[config.mk]
export PLATFORM = asap7
export DESIGN_NAME = banner_scroller_flat
export DESIGN_NICKNAME = d
export VERILOG_FILES = /design/src/rtl/banner_pkg.sv /design/src/rtl/banner_scroller_if.sv /design/src/rtl/banner_scroller_seg7_decoder.sv /design/src/rtl/banner_scroller.sv /design/src/flat_wrapper.sv
export SDC_FILE = /design/constraint.sdc
export NUM_CORES = 1
export LEC_CHECK = 0
export ABC_CLOCK_PERIOD_IN_PS = 1744
export BUFFER_PORTS_ARGS = -buffer_cell BUFx2_ASAP7_75t_R
export CELL_PAD_IN_SITES_DETAIL_PLACEMENT = 1
export CELL_PAD_IN_SITES_GLOBAL_PLACEMENT = 1
export CORE_ASPECT_RATIO = 0.6
export CORE_UTILIZATION = 53
export CORNER = TC
export DETAILED_ROUTE_END_ITERATION = 8
export PLACE_DENSITY = 0.95
export RECOVER_POWER = 50
export SYNTH_ARGS = -nofsm -noshare
export SYNTH_HDL_FRONTEND = slang
export SYNTH_SLANG_ARGS = --single-unit
[constraint.sdc]
# times in ps, capacitances in fF
create_clock -name clk -period 1744 [get_ports clk]
set_input_delay 261.6 -clock clk [delete_from_list [all_inputs] [get_ports clk]]
set_output_delay 261.6 -clock clk [all_outputs]
set_load 10 [all_outputs]
[src/rtl/banner_pkg.sv]
// Character codes, 7-segment glyph table and output polarity helper
// shared by the banner scroller and its decoder.
package banner_pkg;

    localparam int CHAR_W = 5;
    typedef logic [CHAR_W-1:0] char_t;

    localparam char_t CH_BLANK = 5'h10;
    localparam char_t CH_H     = 5'h11;
    localparam char_t CH_L     = 5'h12;
    localparam char_t CH_N     = 5'h13;
    localparam char_t CH_O     = 5'h14;
    localparam char_t CH_P     = 5'h15;
    localparam char_t CH_R     = 5'h16;
    localparam char_t CH_T     = 5'h17;
    localparam char_t CH_U     = 5'h18;
    localparam char_t CH_Y     = 5'h19;
    localparam char_t CH_DASH  = 5'h1A;
    localparam char_t CH_UNDER = 5'h1B;
    localparam char_t CH_J     = 5'h1C;
    localparam char_t CH_G     = 5'h1D;
    localparam char_t CH_DEG   = 5'h1E;
    localparam char_t CH_DOT   = 5'h1F;

    // Active-high glyphs, bit order {g,f,e,d,c,b,a}.
    function automatic logic [6:0] seg7_of(char_t code);
        logic [6:0] s;
        case (code)
            5'h00:    s = 7'h3F;
            5'h01:    s = 7'h06;
            5'h02:    s = 7'h5B;
            5'h03:    s = 7'h4F;
            5'h04:    s = 7'h66;
            5'h05:    s = 7'h6D;
            5'h06:    s = 7'h7D;
            5'h07:    s = 7'h07;
            5'h08:    s = 7'h7F;
            5'h09:    s = 7'h6F;
            5'h0A:    s = 7'h77;
            5'h0B:    s = 7'h7C;
            5'h0C:    s = 7'h39;
            5'h0D:    s = 7'h5E;
            5'h0E:    s = 7'h79;
            5'h0F:    s = 7'h71;
            CH_H:     s = 7'h76;
            CH_L:     s = 7'h38;
            CH_N:     s = 7'h54;
            CH_O:     s = 7'h5C;
            CH_P:     s = 7'h73;
            CH_R:     s = 7'h50;
            CH_T:     s = 7'h78;
            CH_U:     s = 7'h3E;
            CH_Y:     s = 7'h6E;
            CH_DASH:  s = 7'h40;
            CH_UNDER: s = 7'h08;
            CH_J:     s = 7'h1E;
            CH_G:     s = 7'h3D;
            CH_DEG:   s = 7'h63;
            default:  s = 7'h00;
        endcase
        return s;
    endfunction

    function automatic logic dp_of(char_t code);
        return code == CH_DOT;
    endfunction

    function automatic logic [6:0] pol7(logic [6:0] v, bit active_low);
        return active_low ? ~v : v;
    endfunction

endpackage

[src/rtl/banner_scroller_if.sv]
// System-side strobes, message write port and display outputs of the scroller.
interface banner_scroller_if #(
    parameter int unsigned N_DIGITS = 4,
    parameter int unsigned MSG_LEN  = 16
);
    import banner_pkg::*;

    localparam int AW = (MSG_LEN > 1) ? $clog2(MSG_LEN) : 1;

    logic                tick_display;
    logic                tick_banner;
    logic                scroll_en;
    logic                msg_wr_en;
    logic [AW-1:0]       msg_wr_addr;
    char_t               msg_wr_data;
    logic [N_DIGITS-1:0] an;
    logic [6:0]          seg;
    logic                dp;
    logic [AW-1:0]       scroll_pos;

    modport master (
        output tick_display, tick_banner, scroll_en, msg_wr_en, msg_wr_addr, msg_wr_data,
        input  an, seg, dp, scroll_pos
    );

    modport slave (
        input  tick_display, tick_banner, scroll_en, msg_wr_en, msg_wr_addr, msg_wr_data,
        output an, seg, dp, scroll_pos
    );

endinterface

[src/rtl/banner_scroller_seg7_decoder.sv]
// Combinational character-code to active-high segment/dp decode.
module seg7_decoder
    import banner_pkg::*;
(
    input  char_t      code,
    output logic [6:0] seg,
    output logic       dp
);

    always_comb begin
        seg = seg7_of(code);
        dp  = dp_of(code);
    end

endmodule

[src/rtl/banner_scroller.sv]
// Scrolling message banner on a multiplexed 7-segment display: edge-detected
// scan/scroll strobes, resettable message store, registered digit outputs.
module banner_scroller
    import banner_pkg::*;
#(
    parameter int unsigned N_DIGITS   = 4,
    parameter int unsigned MSG_LEN    = 16,
    parameter bit          ACTIVE_LOW = 1'b1
) (
    input logic             clk,
    input logic             rst,
    banner_scroller_if.slave bus
);

    localparam int AW = (MSG_LEN > 1) ? $clog2(MSG_LEN) : 1;
    localparam int DW = (N_DIGITS > 1) ? $clog2(N_DIGITS) : 1;

    localparam logic [N_DIGITS-1:0] AN_OFF  = {N_DIGITS{ACTIVE_LOW}};
    localparam logic [6:0]          SEG_OFF = {7{ACTIVE_LOW}};

    logic                tick_display_q, tick_display_d;
    logic                tick_banner_q,  tick_banner_d;
    logic [DW-1:0]       digit_sel_q,    digit_sel_d;
    logic [AW-1:0]       scroll_pos_q,   scroll_pos_d;
    char_t               mem_q [MSG_LEN];
    char_t               mem_d [MSG_LEN];
    logic [N_DIGITS-1:0] an_q,  an_d;
    logic [6:0]          seg_q, seg_d;
    logic                dp_q,  dp_d;

    logic                d_rise, b_rise;
    logic [AW:0]         char_sum;
    logic [AW-1:0]       char_idx;
    char_t               char_sel;
    logic [N_DIGITS-1:0] an_onehot;
    logic [6:0]          seg_raw;
    logic                dp_raw;

    seg7_decoder u_dec (
        .code (char_sel),
        .seg  (seg_raw),
        .dp   (dp_raw)
    );

    always_comb begin
        // NOTE: every signal driven here gets a default first, so no path can leave it unassigned and infer a latch.
        tick_display_d = bus.tick_display;
        tick_banner_d  = bus.tick_banner;
        d_rise         = bus.tick_display & ~tick_display_q;
        b_rise         = bus.tick_banner  & ~tick_banner_q;
        digit_sel_d    = digit_sel_q;
        scroll_pos_d   = scroll_pos_q;
        mem_d          = mem_q;
        an_d           = an_q;
        seg_d          = seg_q;
        dp_d           = dp_q;
        an_onehot      = '0;

        if (d_rise) begin
            digit_sel_d = (digit_sel_q == DW'(N_DIGITS - 1)) ? '0 : digit_sel_q + DW'(1);
        end
        if (b_rise && bus.scroll_en) begin
            scroll_pos_d = (scroll_pos_q == AW'(MSG_LEN - 1)) ? '0 : scroll_pos_q + AW'(1);
        end

        // Explicit wrap so non-power-of-two message lengths index correctly.
        char_sum = {1'b0, scroll_pos_d} + (AW + 1)'(digit_sel_d);
        if (char_sum >= (AW + 1)'(MSG_LEN)) begin
            char_sum = char_sum - (AW + 1)'(MSG_LEN);
        end
        char_idx = char_sum[AW-1:0];
        // Reads the store before this edge's write lands: a same-cycle write shows on the next visit.
        char_sel = mem_q[char_idx];

        an_onehot[digit_sel_d] = 1'b1;
        if (d_rise) begin
            an_d  = ACTIVE_LOW ? ~an_onehot : an_onehot;
            seg_d = pol7(seg_raw, ACTIVE_LOW);
            dp_d  = ACTIVE_LOW ? ~dp_raw : dp_raw;
        end

        if (bus.msg_wr_en && (32'(bus.msg_wr_addr) < MSG_LEN)) begin
            mem_d[bus.msg_wr_addr] = bus.msg_wr_data;
        end
    end

    always_ff @(posedge clk) begin
        // NOTE: state updates use non-blocking assignment so every flop samples the pre-edge values.
        if (rst) begin
            tick_display_q <= 1'b0;
            tick_banner_q  <= 1'b0;
            digit_sel_q    <= '0;
            scroll_pos_q   <= '0;
            an_q           <= AN_OFF;
            seg_q          <= SEG_OFF;
            dp_q           <= ACTIVE_LOW;
            // NOTE: the message must read blank straight out of reset, so the store is resettable flops, not a RAM macro.
            for (int i = 0; i < int'(MSG_LEN); i++) begin
                mem_q[i] <= CH_BLANK;
            end
        end else begin
            tick_display_q <= tick_display_d;
            tick_banner_q  <= tick_banner_d;
            digit_sel_q    <= digit_sel_d;
            scroll_pos_q   <= scroll_pos_d;
            an_q           <= an_d;
            seg_q          <= seg_d;
            dp_q           <= dp_d;
            mem_q          <= mem_d;
        end
    end

    assign bus.an         = an_q;
    assign bus.seg        = seg_q;
    assign bus.dp         = dp_q;
    assign bus.scroll_pos = scroll_pos_q;

endmodule
[src/flat_wrapper.sv]
// flat-port wrapper written by rule: the top's interface ports become plain ports
module banner_scroller_flat import banner_pkg::*;
#(
    parameter int unsigned N_DIGITS   = 4,
    parameter int unsigned MSG_LEN    = 16,
    parameter bit          ACTIVE_LOW = 1'b1
)
  (clk, rst, bus_tick_display, bus_tick_banner, bus_scroll_en, bus_msg_wr_en, bus_msg_wr_addr, bus_msg_wr_data, bus_an, bus_seg, bus_dp, bus_scroll_pos);
  banner_scroller_if #(.N_DIGITS(N_DIGITS), .MSG_LEN(MSG_LEN)) bus_i ();
  input logic clk;
  input logic rst;
  input wire logic [$bits(bus_i.tick_display)-1:0] bus_tick_display;
  input wire logic [$bits(bus_i.tick_banner)-1:0] bus_tick_banner;
  input wire logic [$bits(bus_i.scroll_en)-1:0] bus_scroll_en;
  input wire logic [$bits(bus_i.msg_wr_en)-1:0] bus_msg_wr_en;
  input wire logic [$bits(bus_i.msg_wr_addr)-1:0] bus_msg_wr_addr;
  input wire logic [$bits(bus_i.msg_wr_data)-1:0] bus_msg_wr_data;
  output wire logic [$bits(bus_i.an)-1:0] bus_an;
  output wire logic [$bits(bus_i.seg)-1:0] bus_seg;
  output wire logic [$bits(bus_i.dp)-1:0] bus_dp;
  output wire logic [$bits(bus_i.scroll_pos)-1:0] bus_scroll_pos;
  assign bus_i.tick_display = bus_tick_display;
  assign bus_i.tick_banner = bus_tick_banner;
  assign bus_i.scroll_en = bus_scroll_en;
  assign bus_i.msg_wr_en = bus_msg_wr_en;
  assign bus_i.msg_wr_addr = bus_msg_wr_addr;
  assign bus_i.msg_wr_data = bus_msg_wr_data;
  assign bus_an = bus_i.an;
  assign bus_seg = bus_i.seg;
  assign bus_dp = bus_i.dp;
  assign bus_scroll_pos = bus_i.scroll_pos;
  banner_scroller #(.N_DIGITS(N_DIGITS), .MSG_LEN(MSG_LEN), .ACTIVE_LOW(ACTIVE_LOW)) u_core (.clk(clk), .rst(rst), .bus(bus_i));
endmodule
## Word-level counts from Yosys, hierarchy flattened

Memories as Yosys holds them, arrays and structs flattened.
Index checks and enable logic that the tools add are counted.

| storage, ports and cells | value |
|---|---|
| input bits | 15 |
| flip-flop bits (word level) | 100 |
| memories | 1 |
| logic and storage cells | 62 |
| bits in read-only memories | 224 |
| output and inout bits | 16 |

| operators by class | value |
|---|---|
| reductions and logical operators | 3 |
| equality and inequality tests | 3 |
| magnitude comparators | 6 |
| $add $sub $neg | 4 |
| bitwise operators | 9 |
| muxes and demuxes | 13 |

Memories:

| name | depth | width | rd ports | clocked after Yosys merged registers in | wr ports | RTL line | source |
|---|---|---|---|---|---|---|---|
| (name not given) | 32 | 7 | 1 | 0 | 0 | banner_pkg.sv:28 | `case (code)` |

Operator list:

| kind | count |
|---|---|
| $bwmux 80 | 1 |
| $bmux 5 s4 | 1 |
| $demux 5 s4 | 1 |
| $ge 5x5->1 const B | 3 |
| $mux 5 | 3 |
| $mux 4 | 3 |
| $not 4->5 | 2 |
| $not 7->7 | 1 |
| $add 4x2->5 | 1 |
| $eq 5x5->1 const B | 1 |
| $lt 5x1->1 const B | 1 |
| $add 4x1->4 const B | 1 |
| $eq 4x4->1 const B | 1 |
| $mux 2 | 2 |
| $not 4->4 | 1 |
| $sub 4x1->4 const B | 1 |
| $logic_and 1x1->1 | 3 |
| $lt 2x3->1 const B | 1 |
| $not 1->1 | 3 |
| $add 2x1->2 const B | 1 |
| $and 1x1->1 | 2 |
| $demux 1 s2 | 1 |
| $eq 2x2->1 const B | 1 |
| $ge 2x1->1 const B | 1 |
| $mux 1 | 1 |

## Logic depth before layout (Yosys ltp)

Gate-level depths: netlist of the first run.

| logic depth | value |
|---|---|
| word-level depth | 13 |
| depth in mapped cells | 19 |
| gate-level depth less buffers | 14 |

## Cells and area by module

Synthesis of the first run repeated with hierarchy kept, for this count alone.

| second synthesis, totals | value |
|---|---|
| cell total of the unflattened synthesis | 791 |
| area, all modules | 94.726 um^2 |

By module, submodules not included:

| module | area an instance (um^2) | cells each | times used | sequential area each (um^2) |
|---|---|---|---|---|
| banner_scroller | 87.436 | 721 | 1 | 29.160 |
| seg7_decoder | 7.290 | 70 | 1 | 0.000 |

## Least setup slack after synthesis of the first run

No wires, ideal clock.

| timing | value |
|---|---|
| kind | in2reg |
| from | in bus_tick_display |
| to | reg u_core.seg_q[0], in the netlist u_core.bus.seg[0] |
| path buffers | 5 |
| required time | 1,724.2 ps |
| slack | 978.8 ps |
| arrival time | 745.4 ps |
| library setup time | 19.8 ps |
| stages | 18 |
| cells stage by stage | NAND2x1 -> BUFx2 -> OAI21x1 -> NAND2x1 -> FAx1 -> BUFx2 -> INVx1 -> BUFx2 -> BUFx2 -> AND3x1 -> OR4x1 -> AOI211x1 -> AO21x1 -> BUFx3 -> OA211x2 -> AO221x1 -> INVx1 -> AO31x2 |

| between the ends | value |
|---|---|
| longest elaborated chain between the ends | 11 |
| elaborated cells on any way between the ends | 12 |
| classes of those cells | add/sub: 2; order compare: 1; mux: 5; bitwise: 3; memory: 1 |

RTL lines:

| item | RTL line | source |
|---|---|---|
| start: declaration | flat_wrapper.sv:12 | `input wire logic [$bits(bus_i.tick_display)-1:0] bus_tick_display;` |
| $and 1x1->1 (*) | banner_scroller.sv:49 | `d_rise = bus.tick_display & ~tick_display_q;` |
| $mux 2 | banner_scroller.sv:59 | `if (d_rise) begin` |
| $add 4x2->5 | banner_scroller.sv:67 | `char_sum = {1'b0, scroll_pos_d} + (AW + 1)'(digit_sel_d);` |
| $sub 4x1->4 or $ge 5x5->1 (tied branches) | banner_scroller.sv:69, banner_scroller.sv:68 |  |
| $mux 4 | banner_scroller.sv:68 | `if (char_sum >= (AW + 1)'(MSG_LEN)) begin` |
| $not 4->5 (implied by the code) | banner_scroller.sv:73 | `char_sel = mem_q[char_idx];` |
| $bmux 5 s4 | banner_scroller.sv:73 |  |
| $mux 5 (implied by the code) (2 in series) | banner_scroller.sv:73 |  |
| $mem_v2 32x7 | -- |  |
| $not 7->7 | banner_pkg.sv:69 | `return active_low ? ~v : v;` |
| end signal: assignment | banner_scroller.sv:107 | `seg_q <= seg_d;` |
| end: declaration | banner_scroller.sv:28 | `logic [6:0] seg_q, seg_d;` |

Mark *: on every way between the ends. The rest lies on a longest branch, timed or not. The select of a mux whose other input is x is not followed.
A chain may end at the register's enable or synchronous reset.

## Worst setup path in the final report of the first run

| timing | value |
|---|---|
| from | in bus_tick_display |
| to | reg u_core.seg_q[6], in the netlist u_core.bus.seg[6] |

Same word-level chain as after synthesis.

==> results of run 1 <==
metrics by stage:
| stage | cells | total power, mW |
|---|---|---|
| global placement | 690 | 0.157 |
| finish | 706 | 0.205 |
| global route | 706 | 0.210 |
| detailed placement | 690 | 0.159 |
| CTS | 706 | 0.204 |
| floorplan | 643 | 0.156 |
cell usage after synthesis, drive strengths merged:
library cell,number,share of area [%]
AND2,48,5.2
AND3,48,5.4
AND4,6,0.76
AND5,1,0.14
AO21,48,5.2
AO211,1,0.29
AO22,1,0.16
AO221,2,0.36
AO222,1,0.22
AO31,1,0.29
AO32,2,0.29
AOI21,6,0.87
AOI211,5,1.1
AOI22,1,0.18
BUF,55,5.6
DFFHQN,100,36
FA,1,0.25
INV,31,1.7
MAJ,3,0.49
NAND2,112,12
NAND3,1,0.36
NOR2,2,0.22
OA21,26,3.3
OA211,71,10
OA22,1,0.18
OAI21,3,0.43
OAI22,1,0.18
OR2,18,2.0
OR3,21,2.3
OR4,16,2.0
OR5,1,0.14
XNOR2,8,1.6
XOR2,1,0.20
cells by family after synthesis:
group | count (synthesis) | share of synthesized area (%)
and+or+nand+nor | 274 | 30.6
buffers and inverters | 86 | 7.27
adders and majority gates | 4 | 0.742
AOI/OAI and AO/OA | 170 | 23.4
DFF | 100 | 36.2
xor gates and xnor gates | 9 | 1.85
worst max-delay path: stages:
cell      delay (ps)
BUFx2             18
NAND2x1           60
OR3x1             42
NAND2x1           16
FAx1              41
BUFx3             58
INVx1             63
BUFx3             56
AND2x2            36
OA21x2            23
OA21x2            24
AOI211x1          20
NOR2x1            54
AND4x1            34
OR4x1             36
OR5x1             47
AO21x2            26
sequential cells by signal, summed over array words and instances (netlist names):
signal                 cells
u_core.bus.an              4
u_core.bus.seg             7
u_core.bus.scroll_pos      4
u_core.tick_banner_q       1
u_core.digit_sel_q         2
u_core.tick_display_q      1
u_core.bus.dp              1
u_core.mem_q              80
routing by layer:
metal	GRT usage [%]	share of wire [%]
M2	26.4	42
M3	20.1	47
M4	2.31	9.3
M5	1.61	1.5
M6	0	0
M7	0	0
cells in the final DEF (no fill, tap or decap), types with 2 or more instances in the layout:
| cell | count |
|---|---|
| AND2x2 | 48 |
| AND3x1 | 47 |
| AND4x1 | 6 |
| AO21x1 | 46 |
| AO21x2 | 2 |
| AO221x1 | 2 |
| AO32x1 | 2 |
| AOI211x1 | 5 |
| AOI21x1 | 6 |
| BUFx2 | 32 |
| BUFx24 | 2 |
| BUFx3 | 2 |
| BUFx4 | 9 |
| DFFHQNx1 | 100 |
| INVx1 | 31 |
| MAJx2 | 3 |
| NAND2x1 | 112 |
| NOR2x1 | 2 |
| OA211x2 | 71 |
| OA21x2 | 26 |
| OAI21x1 | 3 |
| OR2x2 | 18 |
| OR3x1 | 21 |
| OR4x1 | 16 |
| XNOR2x1 | 3 |
| XNOR2x2 | 5 |
final timing paths:
check                   startpoint                 to  slack, ps  cells past startpoint
max               bus_tick_display  u_core.bus.seg[6]        849                     17
min               u_core.bus.an[3]   u_core.bus.an[3]         65                      2
max reg2reg  u_core.tick_display_q  u_core.bus.seg[5]       1000                     16
min reg2reg       u_core.bus.an[3]   u_core.bus.an[3]         65                      2
power breakdown:
group	total, mW	internal (mW)	switching [mW]
combinational	0.0842	0.0369	0.0472
sequential	0.0729	0.0712	0.00162
clock	0.0476	0.0237	0.0239
cell type report:
class	instances	area (um2)
Clock inverter	2	0.423
Tap cell	70	2.04
Sequential cell	100	29.2
Fill cell	1065	67.1
Multi-Input combinational cell	457	45.6
Clock buffer	14	2.06
Timing Repair Buffer	32	2.36
Inverter	31	1.36
==> results.ini, run 1 <==
[run_status]
status = finished, violations left
violations = max-capacitance violations, max-slew violations

[synthesis]
synth.avg_cell_area_um2 = 0.125
ys_seq_elements = 100
synthCells = 643
syn_area_um2 = 80.6
ys_seq_area_share_pct = 36.2
yosysWarnings = 1
synth.distinct_cells = 40
syn_nets = 659

[die]
num_rows = 35
die-area_um2 = 207
die_width_um = 17.9
core_area_um2 = 150
start_util_pct = 53.7
die_height_um = 11.6
pin_count = 31

[pwr]
leakagePower_nw = 75.8
p_per_area_nw_per_um2 = 2470
max-vdd-ir-drop_uv = 1120

[grt]
grt_pass1_wl_mm = 2.84
grt_max_degree = 76
grt_use_total_pct = 10.4
grt_overflow = 0
grt_pass1_vias = 5483

[placed_design]
hpwl_mm = 1.21
gp_congestion = 0.588
portBuffers = 30
dp_worst_setup_slack_ps = 810
placed_cell_area_um2 = 80.5

[setup_path]
cp.required_ps = 1807
arrival_ps = 958
critPathCaptureType = register
startpoint_type = input port
setup.worst_path.class = in2reg
crit_fanout = 43

[routing]
vias = 5783
drt-pass1-iter-count = 4
via_per_inst = 8.19
finalWirelength_mm = 1.76
drt_iter0_drc = 191
wl_m2_um = 734
routedWlPerCell_um = 2.49
wl_m4_um = 164
antenna_left = 0
drc = 0
wl_m3_um = 832

[timing]
setup_violations = 0
setup_ws_ps = 849
fin_setup_tns_ps = 0
period_share_pct = 51.3
relSlewSlack_pct = -48.2
report.final.slew_viol_count = 76
clock.fmax_mhz = 1120
hold_slack_ps = 65.4
rsz0062_at_grt = false
period_minus_slack_ps = 895
fin_worst_skew_ps = 5.36
hold_violations = 0
worst_slew_pin_slew_ps = 474

[min_path]
hold_path_class = reg2reg

[clock_network]
htree_levels = 3
cts_root_buffer = BUFx4
cts_resized = 0
cts_hold_buf = 0
cts_made_buffers = 9
clk_pin_slew_ps = 30
clock_sinks = 100
clockBufferDepth = 2
cts_tree = done
cts_setup_buffers = 0
clk_latency_ps = 68

[layout]
nNetsFinal = 647
post-route-cell-area_um2 = 83.0
drive_gt1_share_pct = 35.8
syn_to_final_growth_pct = 2.95
post-route-util_pct = 55.3
diodes = 0

[flow_run]
cap_violations = 1

(Power assumes the default switching activity.)
==> inputs of run 2 (changes only) <==
Settings changed: ABC_AREA set to 1, ABC_CLOCK_PERIOD_IN_PS 1744 to 800, CORE_UTILIZATION 53 to 44, PLACE_DENSITY 0.95 to 0.87.
Clock period 1744 ps to 800 ps, I/O delays scaled along.
==> results.ini, run 2 <==
[setup_path]
r2r_cells = 15
r2r_end = u_core.bus.seg[0]
crit_fanout = 14
cp.required_ps = 854
critical_path.startpoint = bus_tick_display
critPathCaptureType = register
r2r_start = u_core.tick_display_q
arrival_ps = 697
startpoint_type = input port
setup.worst_path.class = in2reg
worst-r2r-setup-slack_ps = 167

[synthesis]
synth_xor_area_share_pct = 1.60
ys_seq_elements = 100
ys_top_cells_by_area = DFFHQNx1 (32%), AOI21x1 (10%), OAI21x1 (9.6%)
synth.distinct_cells = 30
synthAdderAreaFrac_pct = 0.226
synth_top_area_share_pct = 32.4
synth_comb_area_leader = compound AO/OA/AOI/OAI gates
syn_area_um2 = 90.1
yosys-top-cells-count = INVx1 (114), DFFHQNx1 (100), NAND2x1 (81)
syn_nets = 775
yosysWarnings = 1
ys_seq_area_share_pct = 32.4
synth_compound_gate_area_share_pct = 36.4
ys_async_sr_fraction_pct = 0
synth_top_area_cell = DFFHQNx1
ys.flop_type = DFFHQNx1
synth_most_common_cell = INVx1
synth.avg_cell_area_um2 = 0.119
synthCells = 759
synthSimpleGateAreaFrac_pct = 19.9

[grt]
grt_pass1_wl_mm = 3.22
grt_overflow = 0
grt_max_degree = 67
grt_pass1_vias = 5875
grt_use_total_pct = 9.71

[timing]
report.final.slew_viol_count = 67
hold_violations = 0
period_minus_slack_ps = 644
worst_slew_pin_slew_ps = 458
fin_worst_skew_ps = 4.96
clock.fmax_mhz = 1550
fin_setup_tns_ps = 0
relSlewSlack_pct = -43.0
setup_violations = 0
rsz0062_at_grt = false
period_share_pct = 80.4

[layout]
drive_gt1_share_pct = 23.5
post-route-cell-area_um2 = 93.6
fillers = 1346
multiInputGateArea_um2 = 52.4
syn_to_final_growth_pct = 3.82
nNetsFinal = 781
layout_commonest_cell = INVx1
largest-register = u_core.mem_q
regArea_um2 = 29.2
final_cell_mix = INVx1 (114), DFFHQNx1 (100), NAND2x1 (82)
diodes = 0
largest_reg_flops = 80

[clock_network]
clk_pin_slew_ps = 28
cts_hold_buf = 0
htree_levels = 3
cts_setup_buffers = 0
clockBufferDepth = 2
cts_resized = 0
cts_made_buffers = 9
cts_tree = done
clk_latency_ps = 70
cts_root_buffer = BUFx4
clock_sinks = 100

[min_path]
worstHoldPathCells = 1
hold_path_class = reg2reg
hold_end = u_core.mem_q[63]
hp-start = u_core.mem_q[63]

[flow_run]
cap_violations = 1

[placed_design]
gp_congestion = 0.592
placed_cell_area_um2 = 91.9
portBuffers = 30
hpwl_mm = 1.55

[die]
pin_count = 31
num_rows = 40
start_util_pct = 45.3
die_width_um = 20.5
die_height_um = 13.1
die-area_um2 = 268
core_area_um2 = 199

[run_status]
violations = max-capacitance violations, max-slew violations
status = finished, violations left

[routing]
antenna_left = 0
drc = 0
routedWlPerCell_um = 2.44
via_per_inst = 7.72
finalWirelength_mm = 2.08
drt-pass1-iter-count = 4
drt_iter0_drc = 191
vias = 6559

[pwr]
leakagePower_nw = 83.9
max-vdd-ir-drop_uv = 1230
p_per_area_nw_per_um2 = 4080

run 2: cell types whose count changed in the layout (fill, tap and decap cells not counted), moves of 27 or more:
cell and delta:
OA211x2 -47, OAI21x1 +71, NAND2x1 -30, AND2x2 -36, AOI21x1 +71, NOR2x1 +48
INVx1 +83, OA21x2 +43, AND3x1 -27
run 2: layout make-up:
| class | instances | area share [%] |
|---|---|---|
| tap | 80 | 2.49 |
| timing repair buffer | 36 | 2.96 |
| sequential | 100 | 31.2 |
| inverter | 117 | 5.52 |
| multi-input combinational | 501 | 56.0 |
| clock inverter | 4 | 0.390 |
| clock buffer | 12 | 1.50 |
run 2: cell families (layout without fill, tap and decap cells):
family / count (synthesis) / after routing
compound gates: 299 / 299
xor+xnor: 9 / 9
fa+ha+maj: 1 / 1
buf+inv: 158 / 169
flops: 100 / 100
simple gates: 192 / 192
run 2: power by group:
part / internal (mW) / total, mW / switching (mW)
Sequential: 0.154 / 0.157 / 0.00288
Clock: 0.0348 / 0.0878 / 0.0530
Combinational: 0.0404 / 0.137 / 0.0964
run 2: layer usage:
| metal | vias to the layer above | wire (um) | global-route usage (%) |
|---|---|---|---|
| M5 | 2 | 22 | 1.08 |
| M2 | 3656 | 962 | 27.1 |
| M3 | 370 | 853 | 16.4 |
| M7 | - | 0 | 0 |
| M6 | 0 | 1 | 0 |
| M1 | 2500 | - | - |
| M4 | 31 | 237 | 2.98 |
run 2: critical path: stages:
cell     delay (ps)
BUFx2            17
NAND2x1          38
XOR2x2           45
NOR2x1           19
INVx1            15
FAx1             62
INVx1            88
OAI21x1          34
AOI21x1          20
NAND2x1          13
NAND2x1          61
INVx1            61
NOR2x1           35
OA21x2           30
NOR2x1           13
OAI21x1          13
run 2: how the worst max path moves through the flow:
stage / to / slack, ps / cells after the start
2_1_floorplan: u_core.bus.seg[5] / 163 / 20
3_3_place_gp: u_core.bus.seg[0] / 124 / 19
3_5_place_dp: u_core.bus.seg[0] / 110 / 18
4_1_cts: u_core.bus.seg[0] / 175 / 16
5_1_grt: u_core.bus.seg[0] / 136 / 16
6_report: u_core.bus.seg[0] / 156 / 16
run 2: metrics by stage:
step	total power [mW]	cells	hold slack, ps	setup WS (ps)	utilization (%)
finish	0.381	850	52.8	156	47.1
global route	0.393	850	55.2	136	47.1
CTS	0.382	850	53.3	175	47.1
detailed placement	0.300	834	52.2	110	46.2
global placement	0.298	834	53.0	124	46.2
floorplan	0.284	759	50.4	163	-
==> inputs of run 3 (changes only) <==
Settings changed: ABC_AREA 1 to 0, ABC_CLOCK_PERIOD_IN_PS 800 to 620, CORE_UTILIZATION 44 to 49, PLACE_DENSITY 0.87 to 0.91.
Clock period 800 ps to 620 ps, I/O delays scaled along.
==> results.ini, run 3 (synthesized netlist as in run 1, its figures left out) <==
[timing]
period_share_pct = 92.4
setup_violations = 0
fin_worst_skew_ps = 4.45
relSlewSlack_pct = -45.0
period_minus_slack_ps = 573
rsz0062_at_grt = false
setup_ws_ps = 47.1
report.final.slew_viol_count = 76
hold_violations = 0
worst_slew_pin_slew_ps = 464
clock.fmax_mhz = 1750
fin_setup_tns_ps = 0

[die]
die_width_um = 18.6
core_area_um2 = 161
num_rows = 36
die_height_um = 11.9
pin_count = 31
start_util_pct = 50.2
die-area_um2 = 221

[placed_design]
portBuffers = 30
dp_worst_setup_slack_ps = 3.58
gp_congestion = 0.565
hpwl_mm = 1.26

[setup_path]
crit_fanout = 38
arrival_ps = 639
setup.worst_path.class = reg2reg
critPathCaptureType = register
startpoint_type = register
cp.required_ps = 686

[clock_network]
cts_root_buffer = BUFx4
cts_resized = 0
cts_hold_buf = 0
clk_latency_ps = 67
clockBufferDepth = 2
clock_sinks = 100
cts_setup_buffers = 0
htree_levels = 3
cts_tree = done
cts_made_buffers = 9
clk_pin_slew_ps = 32

[layout]
largest_reg_flops = 80
syn_to_final_growth_pct = 4.49
nNetsFinal = 664
largest-register = u_core.mem_q
post-route-util_pct = 52.4
final_cell_mix = NAND2x1 (112), DFFHQNx1 (100), OA211x2 (71)
drive_gt1_share_pct = 37.4
fillers = 1083
diodes = 0
layout_commonest_cell = NAND2x1

[run_status]
violations = max-capacitance violations, max-slew violations
status = finished, violations left

[routing]
via_per_inst = 8.24
antenna_left = 0
wl_m2_um = 765
wl_m3_um = 808
vias = 5966
drt-pass1-iter-count = 4
drt_iter0_drc = 108
routedWlPerCell_um = 2.50
finalWirelength_mm = 1.81
drc = 0
wl_m4_um = 200

[grt]
grt_use_total_pct = 10.2
grt_pass1_vias = 5599
grt_pass1_wl_mm = 2.87
grt_max_degree = 76
grt_overflow = 0

[pwr]
max-vdd-ir-drop_uv = 2780
p_per_area_nw_per_um2 = 6810
leakagePower_nw = 77.4

[min_path]
hold_path_class = in2reg

[flow_run]
cap_violations = 1

==> run 3: changes by cell type in the layout (fill, tap and decap cells not counted), sizes merged, moves of 17 or more <==
cell | previous run | this run
AND2 | 12 | 48
AND3 | 20 | 48
AOI21 | 77 | 6
INV | 121 | 33
NAND2 | 88 | 112
NOR2 | 55 | 2
OA21 | 69 | 26
OA211 | 24 | 71
OAI21 | 74 | 3
OR2 | 1 | 18
==> run 3: where the power goes <==
part	internal [mW]	total (mW)	switching (mW)
combinational	0.119	0.255	0.137
clock	0.0450	0.113	0.0683
sequential	0.200	0.205	0.00451
total	0.364	0.574	0.209
==> run 3: final cells by class <==
class / count / area [um2] / share of cell area, %
multi-input cells: 457 / 45.6 / 54.1
clock buffers: 12 / 1.40 / 1.66
well taps: 72 / 2.10 / 2.49
inverters: 31 / 1.36 / 1.61
repair buffers: 49 / 4.07 / 4.83
clock inverters: 3 / 0.554 / 0.658
flip-flops and latches: 100 / 29.2 / 34.6
==> run 3: worst max-delay path: stages, from the launching register on <==
cell and delay (ps):
DFFHQNx1 64, INVx1 26, AO21x1 33, NAND2x1 20, FAx1 55, BUFx6f 34
INVx1 15, BUFx6f 33, NAND2x1 14, AO21x1 21, OA211x2 38, OA211x2 35
NOR2x1 31, BUFx3 36, NAND2x1 12, AO22x1 27, AO222x2 39, OA21x2 24
==> run 3: metal layers <==
layer  share of wire (%)  track usage (%)  vias up
M4                    11             2.80       34
M7                     0                0        -
M3                    45             19.2      377
M1                     -                -     2235
M2                    42             25.5     3320
M5                   2.0             2.06        0
M6                     0                0        0
==> run 3: worst paths after layout <==
check,start,endpoint,slack (ps),cells past startpoint
setup / recovery,u_core.bus.scroll_pos[0],u_core.bus.seg[1],47,17
setup reg to reg,u_core.bus.scroll_pos[0],u_core.bus.seg[1],47,17
hold / removal,bus_tick_banner,u_core.tick_banner_q,43,2
hold reg to reg,u_core.bus.an[3],u_core.bus.an[3],65,2
==> run 3: through the flow <==
stage | instances | hold WS, ps | total power [mW] | instance area (um2)
after floorplan | 643 | 63.1 | 0.437 | 80.6
after global placement | 709 | 64.7 | 0.461 | 82.3
after detailed placement | 709 | 65.0 | 0.466 | 82.3
after CTS | 724 | 41.6 | 0.573 | 84.3
after global routing | 724 | 39.5 | 0.589 | 84.2
final | 724 | 43.2 | 0.574 | 84.2
